## config.mk

```make
export PLATFORM = asap7
export DESIGN_NAME = spi_mem_if
export DESIGN_NICKNAME = d
export VERILOG_FILES = /design/src/rtl/spi_mem_if.sv
export SDC_FILE = /design/constraint.sdc
export NUM_CORES = 1
export LEC_CHECK = 0
export BUFFER_PORTS_ARGS = -buffer_cell BUFx4_ASAP7_75t_R
export CAP_MARGIN = 20
export CORE_MARGIN = 0.75
export CORE_UTILIZATION = 56
export CORNER = BC
export DETAILED_ROUTE_END_ITERATION = 10
export PLACE_DENSITY = 0.84
export SYNTH_ARGS = -nofsm -noshare
export SYNTH_HDL_FRONTEND = slang
export SYNTH_SLANG_ARGS = --single-unit
export TNS_END_PERCENT = 5
```

## constraint.sdc

```tcl
# times in ps, capacitances in fF
create_clock -name sck -period 290 [get_ports sck]
set_clock_uncertainty 20 [all_clocks]
set_input_delay 29 -clock sck [delete_from_list [all_inputs] [get_ports sck]]
set_output_delay 29 -clock sck [all_outputs]
set_load 2 [all_outputs]
```

## src/rtl/spi_mem_if.sv

```systemverilog
// spi_mem_if: SPI slave front end clocked by sck, bridging the serial frame to a
// sync-write/async-read memory. Define SPI_MEM_IF_BURST_EN for address auto-increment.
module spi_mem_if #(
   parameter int ADDR_W    = 5,
   parameter int DATA_W    = 16,
   parameter int MEM_DEPTH = 2**ADDR_W
) (
   input  logic              sck,
   input  logic              rst,
   input  logic              sdi,
   output logic              sdo,
   output logic [ADDR_W-1:0] mem_addr_o,
   input  logic [DATA_W-1:0] mem_rdata_i,
   output logic              mem_re_o,
   output logic              mem_we_o,
   output logic [DATA_W-1:0] mem_wdata_o
);

   localparam int               CNT_MAX   = (ADDR_W > DATA_W) ? ADDR_W : DATA_W;
   localparam int               CNT_W     = $clog2(CNT_MAX) + 1;
   localparam logic [CNT_W-1:0] CNT_ONE   = CNT_W'(1);
   localparam logic [CNT_W-1:0] ADDR_LAST = CNT_W'(ADDR_W - 1);
   localparam logic [CNT_W-1:0] DATA_LAST = CNT_W'(DATA_W - 1);
   localparam logic [ADDR_W:0]  DEPTH     = (ADDR_W+1)'(MEM_DEPTH);

   typedef enum logic [2:0] {
      S_CMD,
      S_ADDR,
      S_FETCH,
      S_TX,
      S_RX
   } state_t;

   state_t            state;
   state_t            state_nxt;
   logic              rw;
   logic [ADDR_W-1:0] addr;
   logic [ADDR_W-1:0] addr_nxt;
   logic [ADDR_W-1:0] addr_sh;
   logic [CNT_W-1:0]  cnt;
   logic [DATA_W-1:0] shreg;
   logic [DATA_W-1:0] rx_word;
   logic              word_last;

   // Address after the current word: increments and wraps in burst mode, held otherwise.
`ifdef SPI_MEM_IF_BURST_EN
   localparam logic [ADDR_W:0]  DEPTH_LAST = (ADDR_W+1)'(MEM_DEPTH - 1);
   localparam logic [ADDR_W-1:0] ADDR_ONE  = ADDR_W'(1);

   assign addr_nxt = ({1'b0, addr} >= DEPTH_LAST) ? '0 : addr + ADDR_ONE;
`else
   assign addr_nxt = addr;
`endif

   if (ADDR_W > 1) begin : g_addr_sh
      assign addr_sh = {addr[ADDR_W-2:0], sdi};
   end else begin : g_addr_sh1
      assign addr_sh = sdi;
   end

   assign rx_word   = {shreg[DATA_W-2:0], sdi};
   assign word_last = (cnt == DATA_LAST);

   always_ff @(posedge sck or posedge rst) begin
      if (rst) begin
         state <= S_CMD;
      end else begin
         state <= state_nxt;
      end
   end

   // NOTE: every output of this block gets a default first so no path infers a latch.
   always_comb begin
      state_nxt   = state;
      mem_re_o    = 1'b0;
      mem_we_o    = 1'b0;
      mem_addr_o  = addr;
      mem_wdata_o = '0;
      case (state)
         S_CMD:   state_nxt = S_ADDR;
         S_ADDR: begin
            if (cnt == ADDR_LAST) begin
               state_nxt = rw ? S_FETCH : S_RX;
            end
         end
         S_FETCH: begin
            mem_re_o  = 1'b1;
            state_nxt = S_TX;
         end
         S_TX: begin
            // Prefetch the next word during the last bit so streaming has no gap.
            if (word_last) begin
               mem_re_o   = 1'b1;
               mem_addr_o = addr_nxt;
            end
         end
         S_RX: begin
            if (word_last) begin
               mem_wdata_o = rx_word;
               mem_we_o    = ({1'b0, addr} < DEPTH);
            end
         end
         default: state_nxt = S_CMD;
      endcase
   end

   // NOTE: registered state uses non-blocking assignments so every register samples
   // the pre-edge values, independent of statement order.
   always_ff @(posedge sck or posedge rst) begin
      if (rst) begin
         rw    <= 1'b0;
         addr  <= '0;
         cnt   <= '0;
         shreg <= '0;
         sdo   <= 1'b0;
      end else begin
         sdo <= 1'b0;
         case (state)
            S_CMD: begin
               rw  <= sdi;
               cnt <= '0;
            end
            S_ADDR: begin
               addr <= addr_sh;
               cnt  <= (cnt == ADDR_LAST) ? '0 : cnt + CNT_ONE;
            end
            S_FETCH: begin
               shreg <= mem_rdata_i;
               cnt   <= '0;
            end
            S_TX: begin
               sdo <= shreg[DATA_W-1];
               if (word_last) begin
                  shreg <= mem_rdata_i;
                  addr  <= addr_nxt;
                  cnt   <= '0;
               end else begin
                  shreg <= {shreg[DATA_W-2:0], 1'b0};
                  cnt   <= cnt + CNT_ONE;
               end
            end
            S_RX: begin
               shreg <= rx_word;
               if (word_last) begin
                  addr <= addr_nxt;
                  cnt  <= '0;
               end else begin
                  cnt <= cnt + CNT_ONE;
               end
            end
            default: ;
         endcase
      end
   end

endmodule

```

==> results_dict.tcl, run 1 <==
set metrics [dict create \
    status "finished clean" \
    syn-instance-count 215 \
    finalHoldViolations 0 \
    synth_cell_type_count 30 \
    detail_route.first_pass.iterations 4 \
    vdd.ir_drop.worst_mv 5.95 \
    slew_headroom_pct 40.0 \
    wl_m2_um 205 \
    ys_ff_latch 31 \
    numPortBuffers 42 \
    instances_no_fill 337 \
    cp_num_buf_inv 1 \
    ant_nets 0 \
    max_freq_mhz 3650 \
    use_m4_pct 2.51 \
    pre_cts_ws_ps 31.1 \
    syn-cell-area_um2 28.4 \
    drv_cap 0 \
    period_needed_ps 274 \
    gr-usage-m3_pct 19.3 \
    m4_length_um 54 \
    grt_usage_pct 9.63 \
    worstPathRequired_ps 241 \
    cts.reportedPaths.clkPinSlew_ps 21 \
    tightest_slew_ps 192 \
    num_vias 2243 \
    placed_cells 328 \
    rsz0062_at_grt "false" \
    fin_crit_sh_pct 94.4 \
    p_leak_nw 19.2 \
    numCtsBuffers 5 \
    initial_core_util_pct 57.2 \
    drv_slew 0 \
    timing.setup.tns_ps 0 \
    worst_setup_path_start_kind "flip-flop" \
    grt_max_degree 32 \
    grt_pass1_vias 2114 \
    place.gp.congestion 0.520 \
    wl_um 563 \
    grt-ovfl-total 0 \
    powerDensity_mw_per_mm2 27200 \
    rows 26 \
    worstPathArrival_ps 225 \
    die_w_um 8.62 \
    nFillCells 266 \
    synth_seq_area_share_pct 41.4 \
    synth-warning-count 1 \
    cpMaxStageDelayCell "DFFASRHQNx1" \
    layout.nets 304 \
    drive_gt1_share_pct 38.6 \
    route.detailed.drc 0 \
    m2_usage_pct 21.8 \
    cts_root_buffer "BUFx2" \
    top_usage_layer "M2" \
    insertion_delay_ps 37 \
    h-tree-depth 2 \
    routedWlPerCell_um 1.67 \
    postCtsSetupBuffers 0 \
    setup_violations 0 \
    critical_path_class "flip-flop to primary output" \
    insertedDiodeCount 0 \
    cts_sinks 31 \
    layout_setup_ws_ps 16.3 \
    path_cells "NAND2x1 -> OR2x4 -> NOR3x2 -> AND2x2 -> BUFx4" \
    die_area_um2 74.3 \
    dp_hpwl_um 399 \
    viasPerCell 6.66 \
    cts_buffer_depth 2 \
    slowest_delay_ps 48 \
    wl_m3_um 285 \
    die_h_um 8.62 \
    cp_max_fo 18 \
    syn_to_final_growth_pct 24.9 \
    syn_area_per_cell_um2 0.132 \
    pin_count 43 \
    drt_iter0_markers 33 \
    min_path_type "input pin to flip-flop" \
    path_delay_family "simple AND/OR/NAND/NOR gates" \
    critPathCaptureType "primary output" \
    grt_pass1_wl_um 944 \
    core_area_um2 49.7 \
    cts_tree "done" \
]
## power by group
group	switching [W]	internal, W	total, W
logic	0.000259	0.000272	0.000530
registers	0.0000426	0.000277	0.000319
clock network	0.0000526	0.0000617	0.000114
## worst paths after layout
| check | from | end | slack [ps] | depth (start not counted) |
|---|---|---|---|---|
| max in group asynchronous | rst | shreg[3] | 196 | 2 |
| min | sdi | addr[0] | 4 | 3 |
| max reg2reg | state[1] | shreg[4] | 28 | 5 |
| min in group asynchronous | rst | addr[4] | 24 | 2 |
| max | state[1] | mem_wdata_o[7] | 16 | 5 |
| min reg2reg | shreg[15] | sdo | 27 | 2 |
## Yosys cell counts
cell          n  area (um2)
OR3x1        17        1.49
OR4x1         1       0.102
BUFx3         3       0.262
OA211x2      15        1.75
AND2x2       20        1.75
NOR3x1        2       0.321
NOR2x1        2       0.175
NOR2x2        1       0.146
AO21x1       18        1.57
AND5x1        1       0.117
OA31x2        1       0.219
OAI21x1       2       0.233
DFFASRHQNx1  31        11.8
OR2x2         1      0.0875
XNOR2x2       1       0.160
INVx1        33        1.44
OR5x1        16        1.87
AO22x1        1       0.131
AOI21x1       3       0.350
TIEHIx1       1      0.0437
BUFx6f        4       0.583
AO32x1        2       0.233
AND3x1        6       0.525
NAND2x1      10       0.875
BUFx2         7       0.510
BUFx4f        1       0.117
AND4x2        2       0.233
OR4x2         1       0.117
OA21x2       10        1.02
OR3x2         2       0.204
## logic make-up after synthesis
logic type                share of synthesized area (%)
and+or+nand+nor                                    28.2
AOI/OAI and AO/OA                                  19.4
buffers and inverters                              10.3
DFF                                                41.4
xor gates and xnor gates                          0.565
other                                             0.154
## worst reg2reg max path: cells and delay by family (launching register included)
family | cells | stage delay [ps]
flops | 1 | 48
compound gates | 1 | 34
simple gates | 2 | 98
buf+inv | 2 | 57
## routing by layer
layer / vias up / share of wire (%)
M4: 29 / 9.6
M1: 861 / -
M7: - / 0
M5: 0 / 3.0
M3: 166 / 51
M2: 1187 / 36
M6: 0 / 0
## through the flow
stage	hold WS (ps)	cell area (um2)	utilization (%)	total power, W
detailed placement	27.6	34.4	69.2	0.000848
global placement	27.4	34.4	69.2	0.000843
CTS	3.92	35.4	71.3	0.000961
global route	1.87	35.5	71.4	0.000998
floorplan	13.9	29.7	-	0.000790
finish	4.40	35.5	71.4	0.000964
## flip-flops by register name (all words and copies together), names as in the netlist
register / cells
addr: 5
rw: 1
cnt: 5
shreg: 16
sdo: 1
state: 3
## cell type report
type	instances	area (um2)	share of cell area, %
clock buffers	7	0.773	2.18
multi-input cells	135	13.8	39.0
well taps	52	1.52	4.28
repair buffers	48	4.78	13.5
tie cells	31	1.36	3.82
inverters	33	1.44	4.07
flip-flops and latches	31	11.8	33.1
## timing repair
| item | CTS | global route |
|---|---|---|
| endpoints found under the setup margin | 17 | 16 |
| endpoints found under the hold margin | 2 | 0 |
| gates resized for setup | 1 | 1 |
| hold buffers | 2 | 0 |
## cell usage in the layout (no fill, tap or decap), drive strengths merged
cell       instances
BUF               55
INV               33
DFFASRHQN         31
TIEHI             31
AND2              20
OR3               19
AO21              18
OR5               16
OA211             15
NAND2             10
OA21              10
AND3               6
AOI21              3
NOR2               3
AO32               2
AND4               2
OAI21              2
OR4                2
NOR3               2
OA31               1
AO22               1
XNOR2              1
AND5               1
OR2                1
No activity file was read; power rests on OpenSTA's default activity.
==> run 2: changes to the inputs <==
CAP_MARGIN = 10   (was 20)
CORE_UTILIZATION = 50   (was 56)
GPL_TIMING_DRIVEN = 0   (was unset)
PLACE_DENSITY = 0.79   (was 0.84)
clock period = 220 ps   (was 290 ps; I/O delays follow)
==> run 2 against run 1 <==
The flow now finishes with violations (negative setup slack). Largest power group unchanged. Sequential power grew 31%. Sequential share of layout area decreased by 3.1 points. Worst hold slack improved by 4.2 ps. Via count up 6.7%. First-iteration DRC count rose by 42%. Register-to-register slack worse by 36 ps. Power rose by 41%. Critical path type unchanged. Flip-flop and latch count stayed put. Non-clock buffer count increased by 27.
==> results_dict.tcl, run 2 (synthesized netlist as in run 1, its figures left out) <==
set metrics [dict create \
    status "finished, violations left" \
    violations "negative setup slack" \
    layout.nets 331 \
    cts_root_buffer "BUFx2" \
    rsz0062_at_grt "true" \
    tightest_slew_ps 193 \
    wl_um 615 \
    core_area_um2 54.7 \
    route.detailed.drc 0 \
    largest_reg_flops 16 \
    drive_gt1_share_pct 45.4 \
    min_path_type "input pin to flip-flop" \
    worst_setup_path_start_kind "flip-flop" \
    routedWlPerCell_um 1.68 \
    detail_route.first_pass.iterations 3 \
    layout_setup_ws_ps -12.9 \
    cpMaxStageDelayCell "DFFASRHQNx1" \
    reg.largest.list "shreg (16), addr (5), cnt (5)" \
    cts_tree "done" \
    vdd.ir_drop.worst_mv 6.44 \
    largest_register "shreg" \
    viasPerCell 6.52 \
    placed_cells 341 \
    grt-ovfl-total 0 \
    drt_iter0_markers 47 \
    finalHoldViolations 0 \
    die_h_um 9.03 \
    ant_nets 0 \
    startpoint "cnt[2]" \
    die_area_um2 81.6 \
    pin_count 43 \
    cp_max_fo 6 \
    insertedDiodeCount 0 \
    grt_usage_pct 10.0 \
    p_leak_nw 24.0 \
    grt_max_degree 32 \
    ff2ff_setup_slack_ps -8 \
    place.gp.congestion 0.553 \
    utilization_pct 71.5 \
    cpMostUsedCell "BUFx6f" \
    r2r_start "cnt[2]" \
    max_freq_mhz 4290 \
    period_needed_ps 233 \
    cts_sinks 31 \
    numCtsBuffers 5 \
    wl_m3_um 304 \
    rows 27 \
    whs_path_depth 3 \
    drv_slew 0 \
    worstPathRequired_ps 178 \
    slowest_delay_ps 50 \
    setup_violations 31 \
    reg2reg_depth 6 \
    min-delay-start "mem_rdata_i[13]" \
    fin_crit_sh_pct 106 \
    num_vias 2393 \
    path_delay_family "simple AND/OR/NAND/NOR gates" \
    min_to "shreg[13]" \
    cts_buffer_depth 2 \
    power.total_w 0.00136 \
    critPathCaptureType "primary output" \
    dp_hpwl_um 425 \
    pre_cts_ws_ps -26.3 \
    h-tree-depth 2 \
    worstPathArrival_ps 191 \
    numPortBuffers 42 \
    layout_common_cells "31 x INVx1, 31 x DFFASRHQNx1, 31 x TIEHIx1, 25 x BUFx4" \
    cts.reportedPaths.clkPinSlew_ps 21 \
    slew_headroom_pct 39.6 \
    critical_path_class "flip-flop to primary output" \
    path_cells "OR4x2 -> NOR3x2 -> BUFx6f -> AND2x4 -> BUFx6f" \
    initial_core_util_pct 51.9 \
    grt_pass1_wl_um 1000 \
    grt_pass1_vias 2300 \
    m4_length_um 74 \
    syn_to_final_growth_pct 37.9 \
    cp_num_buf_inv 2 \
    timing.setup.tns_ps -274 \
    wl_m2_um 213 \
    instances_no_fill 367 \
    reg2reg_to "shreg[2]" \
    powerDensity_mw_per_mm2 34700 \
    drv_cap 0 \
    die_w_um 9.03 \
    insertion_delay_ps 37 \
]
run 2: cell count changes in the layout (fill, tap and decap cells not counted), sizes merged:
cell	delta
BUF	+28
run 2: area by class of cell:
class	instances	area [um2]
multi-input combinational	135	14.4
clock buffer	8	0.744
inverter	33	1.47
tap	54	1.57
sequential	31	11.8
fill	301	15.6
buffer	12	1.18
tie	31	1.36
timing repair buffer	63	6.63
run 2: per-layer routing:
layer | GRT usage [%] | vias to the layer above | part of all wire (%)
M1 | - | 916 | -
M2 | 22.4 | 1253 | 35
M3 | 19.9 | 191 | 49
M4 | 3.39 | 33 | 12
M5 | 3.39 | 0 | 3.7
M6 | 0 | 0 | 0
M7 | 0 | - | 0
run 2: worst max path at each step:
| stage | end | slack (ps) | cells after the start |
|---|---|---|---|
| after floorplan | mem_wdata_o[10] | 4 | 7 |
| after global placement | mem_wdata_o[6] | -27 | 8 |
| after detailed placement | mem_wdata_o[6] | -26 | 8 |
| after CTS | mem_re_o | -16 | 5 |
| after global routing | mem_wdata_o[3] | -20 | 5 |
| final | mem_wdata_o[3] | -13 | 5 |
run 2: worst min-delay path, cell delays in order:
cell	delay, ps
BUFx4	14
OR5x1	13
OA211x2	16
run 2: stage by stage:
step / area, um2 / hold WS (ps)
2_1_floorplan: 29.7 / 6.88
3_3_place_gp: 35.6 / 26.2
3_5_place_dp: 35.6 / 26.2
4_1_cts: 38.7 / 0.653
5_1_grt: 39.1 / 6.72
6_report: 39.1 / 8.58
run 2: timing repair:
item | CTS | global route
endpoints found under the setup margin | 28 | 34
resized for setup | 38 | 4
cloned | 1 | 0
setup buffers | 11 | 5
endpoints found under the hold margin | 3 | 1
hold buffers | 3 | 1
pin swaps | 8 | 3
run 2: power breakdown:
group          leakage (nW)  switching [W]  internal (W)
clock                 0.533      0.0000723     0.0000725
combinational          19.7       0.000371      0.000426
sequential             3.76      0.0000523      0.000365
total                  24.0       0.000496      0.000864
==> run 3: changes to the inputs <==
GPL_TIMING_DRIVEN = unset   (was 0)
==> run 3 against run 2 <==
The run still ends with negative setup slack unresolved. Setup slack better by 3.3 ps. Clock-buffer cell count is 1 lower. Fmax is 1.4% higher. Global-route usage is 0.084 points higher. Worst hold slack worse by 4.6 ps. Routed wire length is 1.3% lower. Combinational power hardly changed. Clock power is 9.7% higher. Die area stayed put. Sequential share of layout area is 0.31 points lower. Flip-flop and latch count stayed put. Critical endpoint is now mem_wdata_o[4].
==> results_dict.tcl, run 3 (synthesized netlist as in run 1, its figures left out) <==
set metrics [dict create \
    status "finished, violations left" \
    violations "negative setup slack" \
    dp_hpwl_um 425 \
    whs_ps 3.99 \
    viasPerCell 6.53 \
    insertedDiodeCount 0 \
    worstPathRequired_ps 178 \
    rows 27 \
    utilization_pct 72.3 \
    worstPathArrival_ps 188 \
    critical_path_class "flip-flop to primary output" \
    slew_headroom_pct 79.2 \
    tightest_slew_ps 66.5 \
    drt_iter0_markers 60 \
    route.detailed.drc 0 \
    reg.largest.list "shreg (16), addr (5), cnt (5)" \
    cts_sinks 31 \
    finalHoldViolations 0 \
    largest_register "shreg" \
    die_w_um 9.03 \
    drive_gt1_share_pct 44.9 \
    insertion_delay_ps 37 \
    cts_root_buffer "BUFx2" \
    h-tree-depth 2 \
    largest_reg_flops 16 \
    place.gp.congestion 0.539 \
    startpoint "cnt[0]" \
    reg2reg_depth 5 \
    fin_crit_sh_pct 104 \
    initial_core_util_pct 51.9 \
    ff2ff_setup_slack_ps 5 \
    layout.nets 330 \
    numPortBuffers 42 \
    setup_violations 18 \
    numCtsBuffers 5 \
    syn_to_final_growth_pct 39.3 \
    drv_slew 0 \
    die_area_um2 81.6 \
    p_leak_nw 24.6 \
    multi_input_area_um2 14.6 \
    critPathCaptureType "primary output" \
    timing.setup.tns_ps -135 \
    grt_max_degree 32 \
    cts.reportedPaths.clkPinSlew_ps 25 \
    seqCellArea_um2 11.8 \
    ant_nets 0 \
    grt_pass1_wl_um 1030 \
    crit_path_end "mem_wdata_o[4]" \
    period_needed_ps 230 \
    nFillCells 285 \
    cts_buffer_depth 2 \
    detail_route.first_pass.iterations 4 \
    r2r_start "cnt[0]" \
    pre_cts_ws_ps 7.59 \
    layout_common_cells "32 x INVx1, 31 x DFFASRHQNx1, 31 x TIEHIx1, 26 x BUFx4, 21 x BUFx3" \
    cp_max_fo 8 \
    grt_usage_pct 10.1 \
    min_path_type "input pin to asynchronous set/reset pin" \
    powerDensity_mw_per_mm2 34500 \
    vdd.ir_drop.worst_mv 7.13 \
    layout_setup_ws_ps -9.57 \
    num_vias 2390 \
    grt-ovfl-total 0 \
    grt_pass1_vias 2206 \
    drv_cap 0 \
    rsz0062_at_grt "true" \
    reg2reg_to "shreg[4]" \
    final_common_cell "INVx1" \
    max_freq_mhz 4360 \
    die_h_um 9.03 \
    cts_tree "done" \
    worst_setup_path_start_kind "flip-flop" \
    wl_um 607 \
    core_area_um2 54.7 \
    routedWlPerCell_um 1.66 \
    pin_count 43 \
]
-- run 3: cell type report --
| type | count | share of cell area, % |
|---|---|---|
| Timing Repair Buffer | 74 | 20.0 |
| Multi-Input combinational cell | 135 | 37.0 |
| Inverter | 33 | 3.69 |
| Tap cell | 54 | 3.98 |
| Tie cell | 31 | 3.43 |
| Clock inverter | 1 | 0.184 |
| Clock buffer | 7 | 1.95 |
| Sequential cell | 31 | 29.7 |
-- run 3: power by group --
part / total, W / switching [W] / internal (W)
clock network: 0.000159 / 0.0000752 / 0.0000840
registers: 0.000409 / 0.0000454 / 0.000364
logic: 0.000795 / 0.000378 / 0.000417
total: 0.00136 / 0.000498 / 0.000865
-- run 3: critical path: stages, from the launching register on --
cell         delay [ps]
DFFASRHQNx1          46
OR4x2                40
NOR3x2               16
BUFx6f               19
AND2x4               16
BUFx6f               11
-- run 3: worst min path at each step --
| stage | to | slack, ps | depth (start not counted) |
|---|---|---|---|
| finish | shreg[8] | 4 | 4 |
| global route | addr[4] | 4 | 4 |
| CTS | shreg[0] | 1 | 5 |
| detailed placement | addr[0] | 27 | 2 |
| global placement | addr[0] | 27 | 2 |
| floorplan | addr[0] | 7 | 1 |
-- run 3: per-stage QoR --
stage                     instances  area (um2)  total power [W]
final                           366        39.5          0.00136
after detailed placement        345        35.9          0.00116
after global placement          345        35.9          0.00115
after floorplan                 245        29.7          0.00104
after CTS                       365        39.5          0.00136
after global routing            366        39.5          0.00141
-- run 3: per-layer routing --
| metal | up-vias | global-route usage [%] | wire (um) |
|---|---|---|---|
| M1 | 914 | - | - |
| M2 | 1256 | 24.0 | 212 |
| M3 | 188 | 19.6 | 301 |
| M4 | 32 | 2.76 | 72 |
| M5 | 0 | 3.28 | 21 |
| M6 | 0 | 0 | 0 |
| M7 | - | 0 | 0 |
-- run 3: repair_timing --
action,CTS,global route
pin swaps,5,3
setup buffers,6,0
hold buffers,4,1
gates cloned,2,0
endpoints found under the hold margin,34,1
gates resized for setup,48,0
endpoints found under the setup margin,18,19
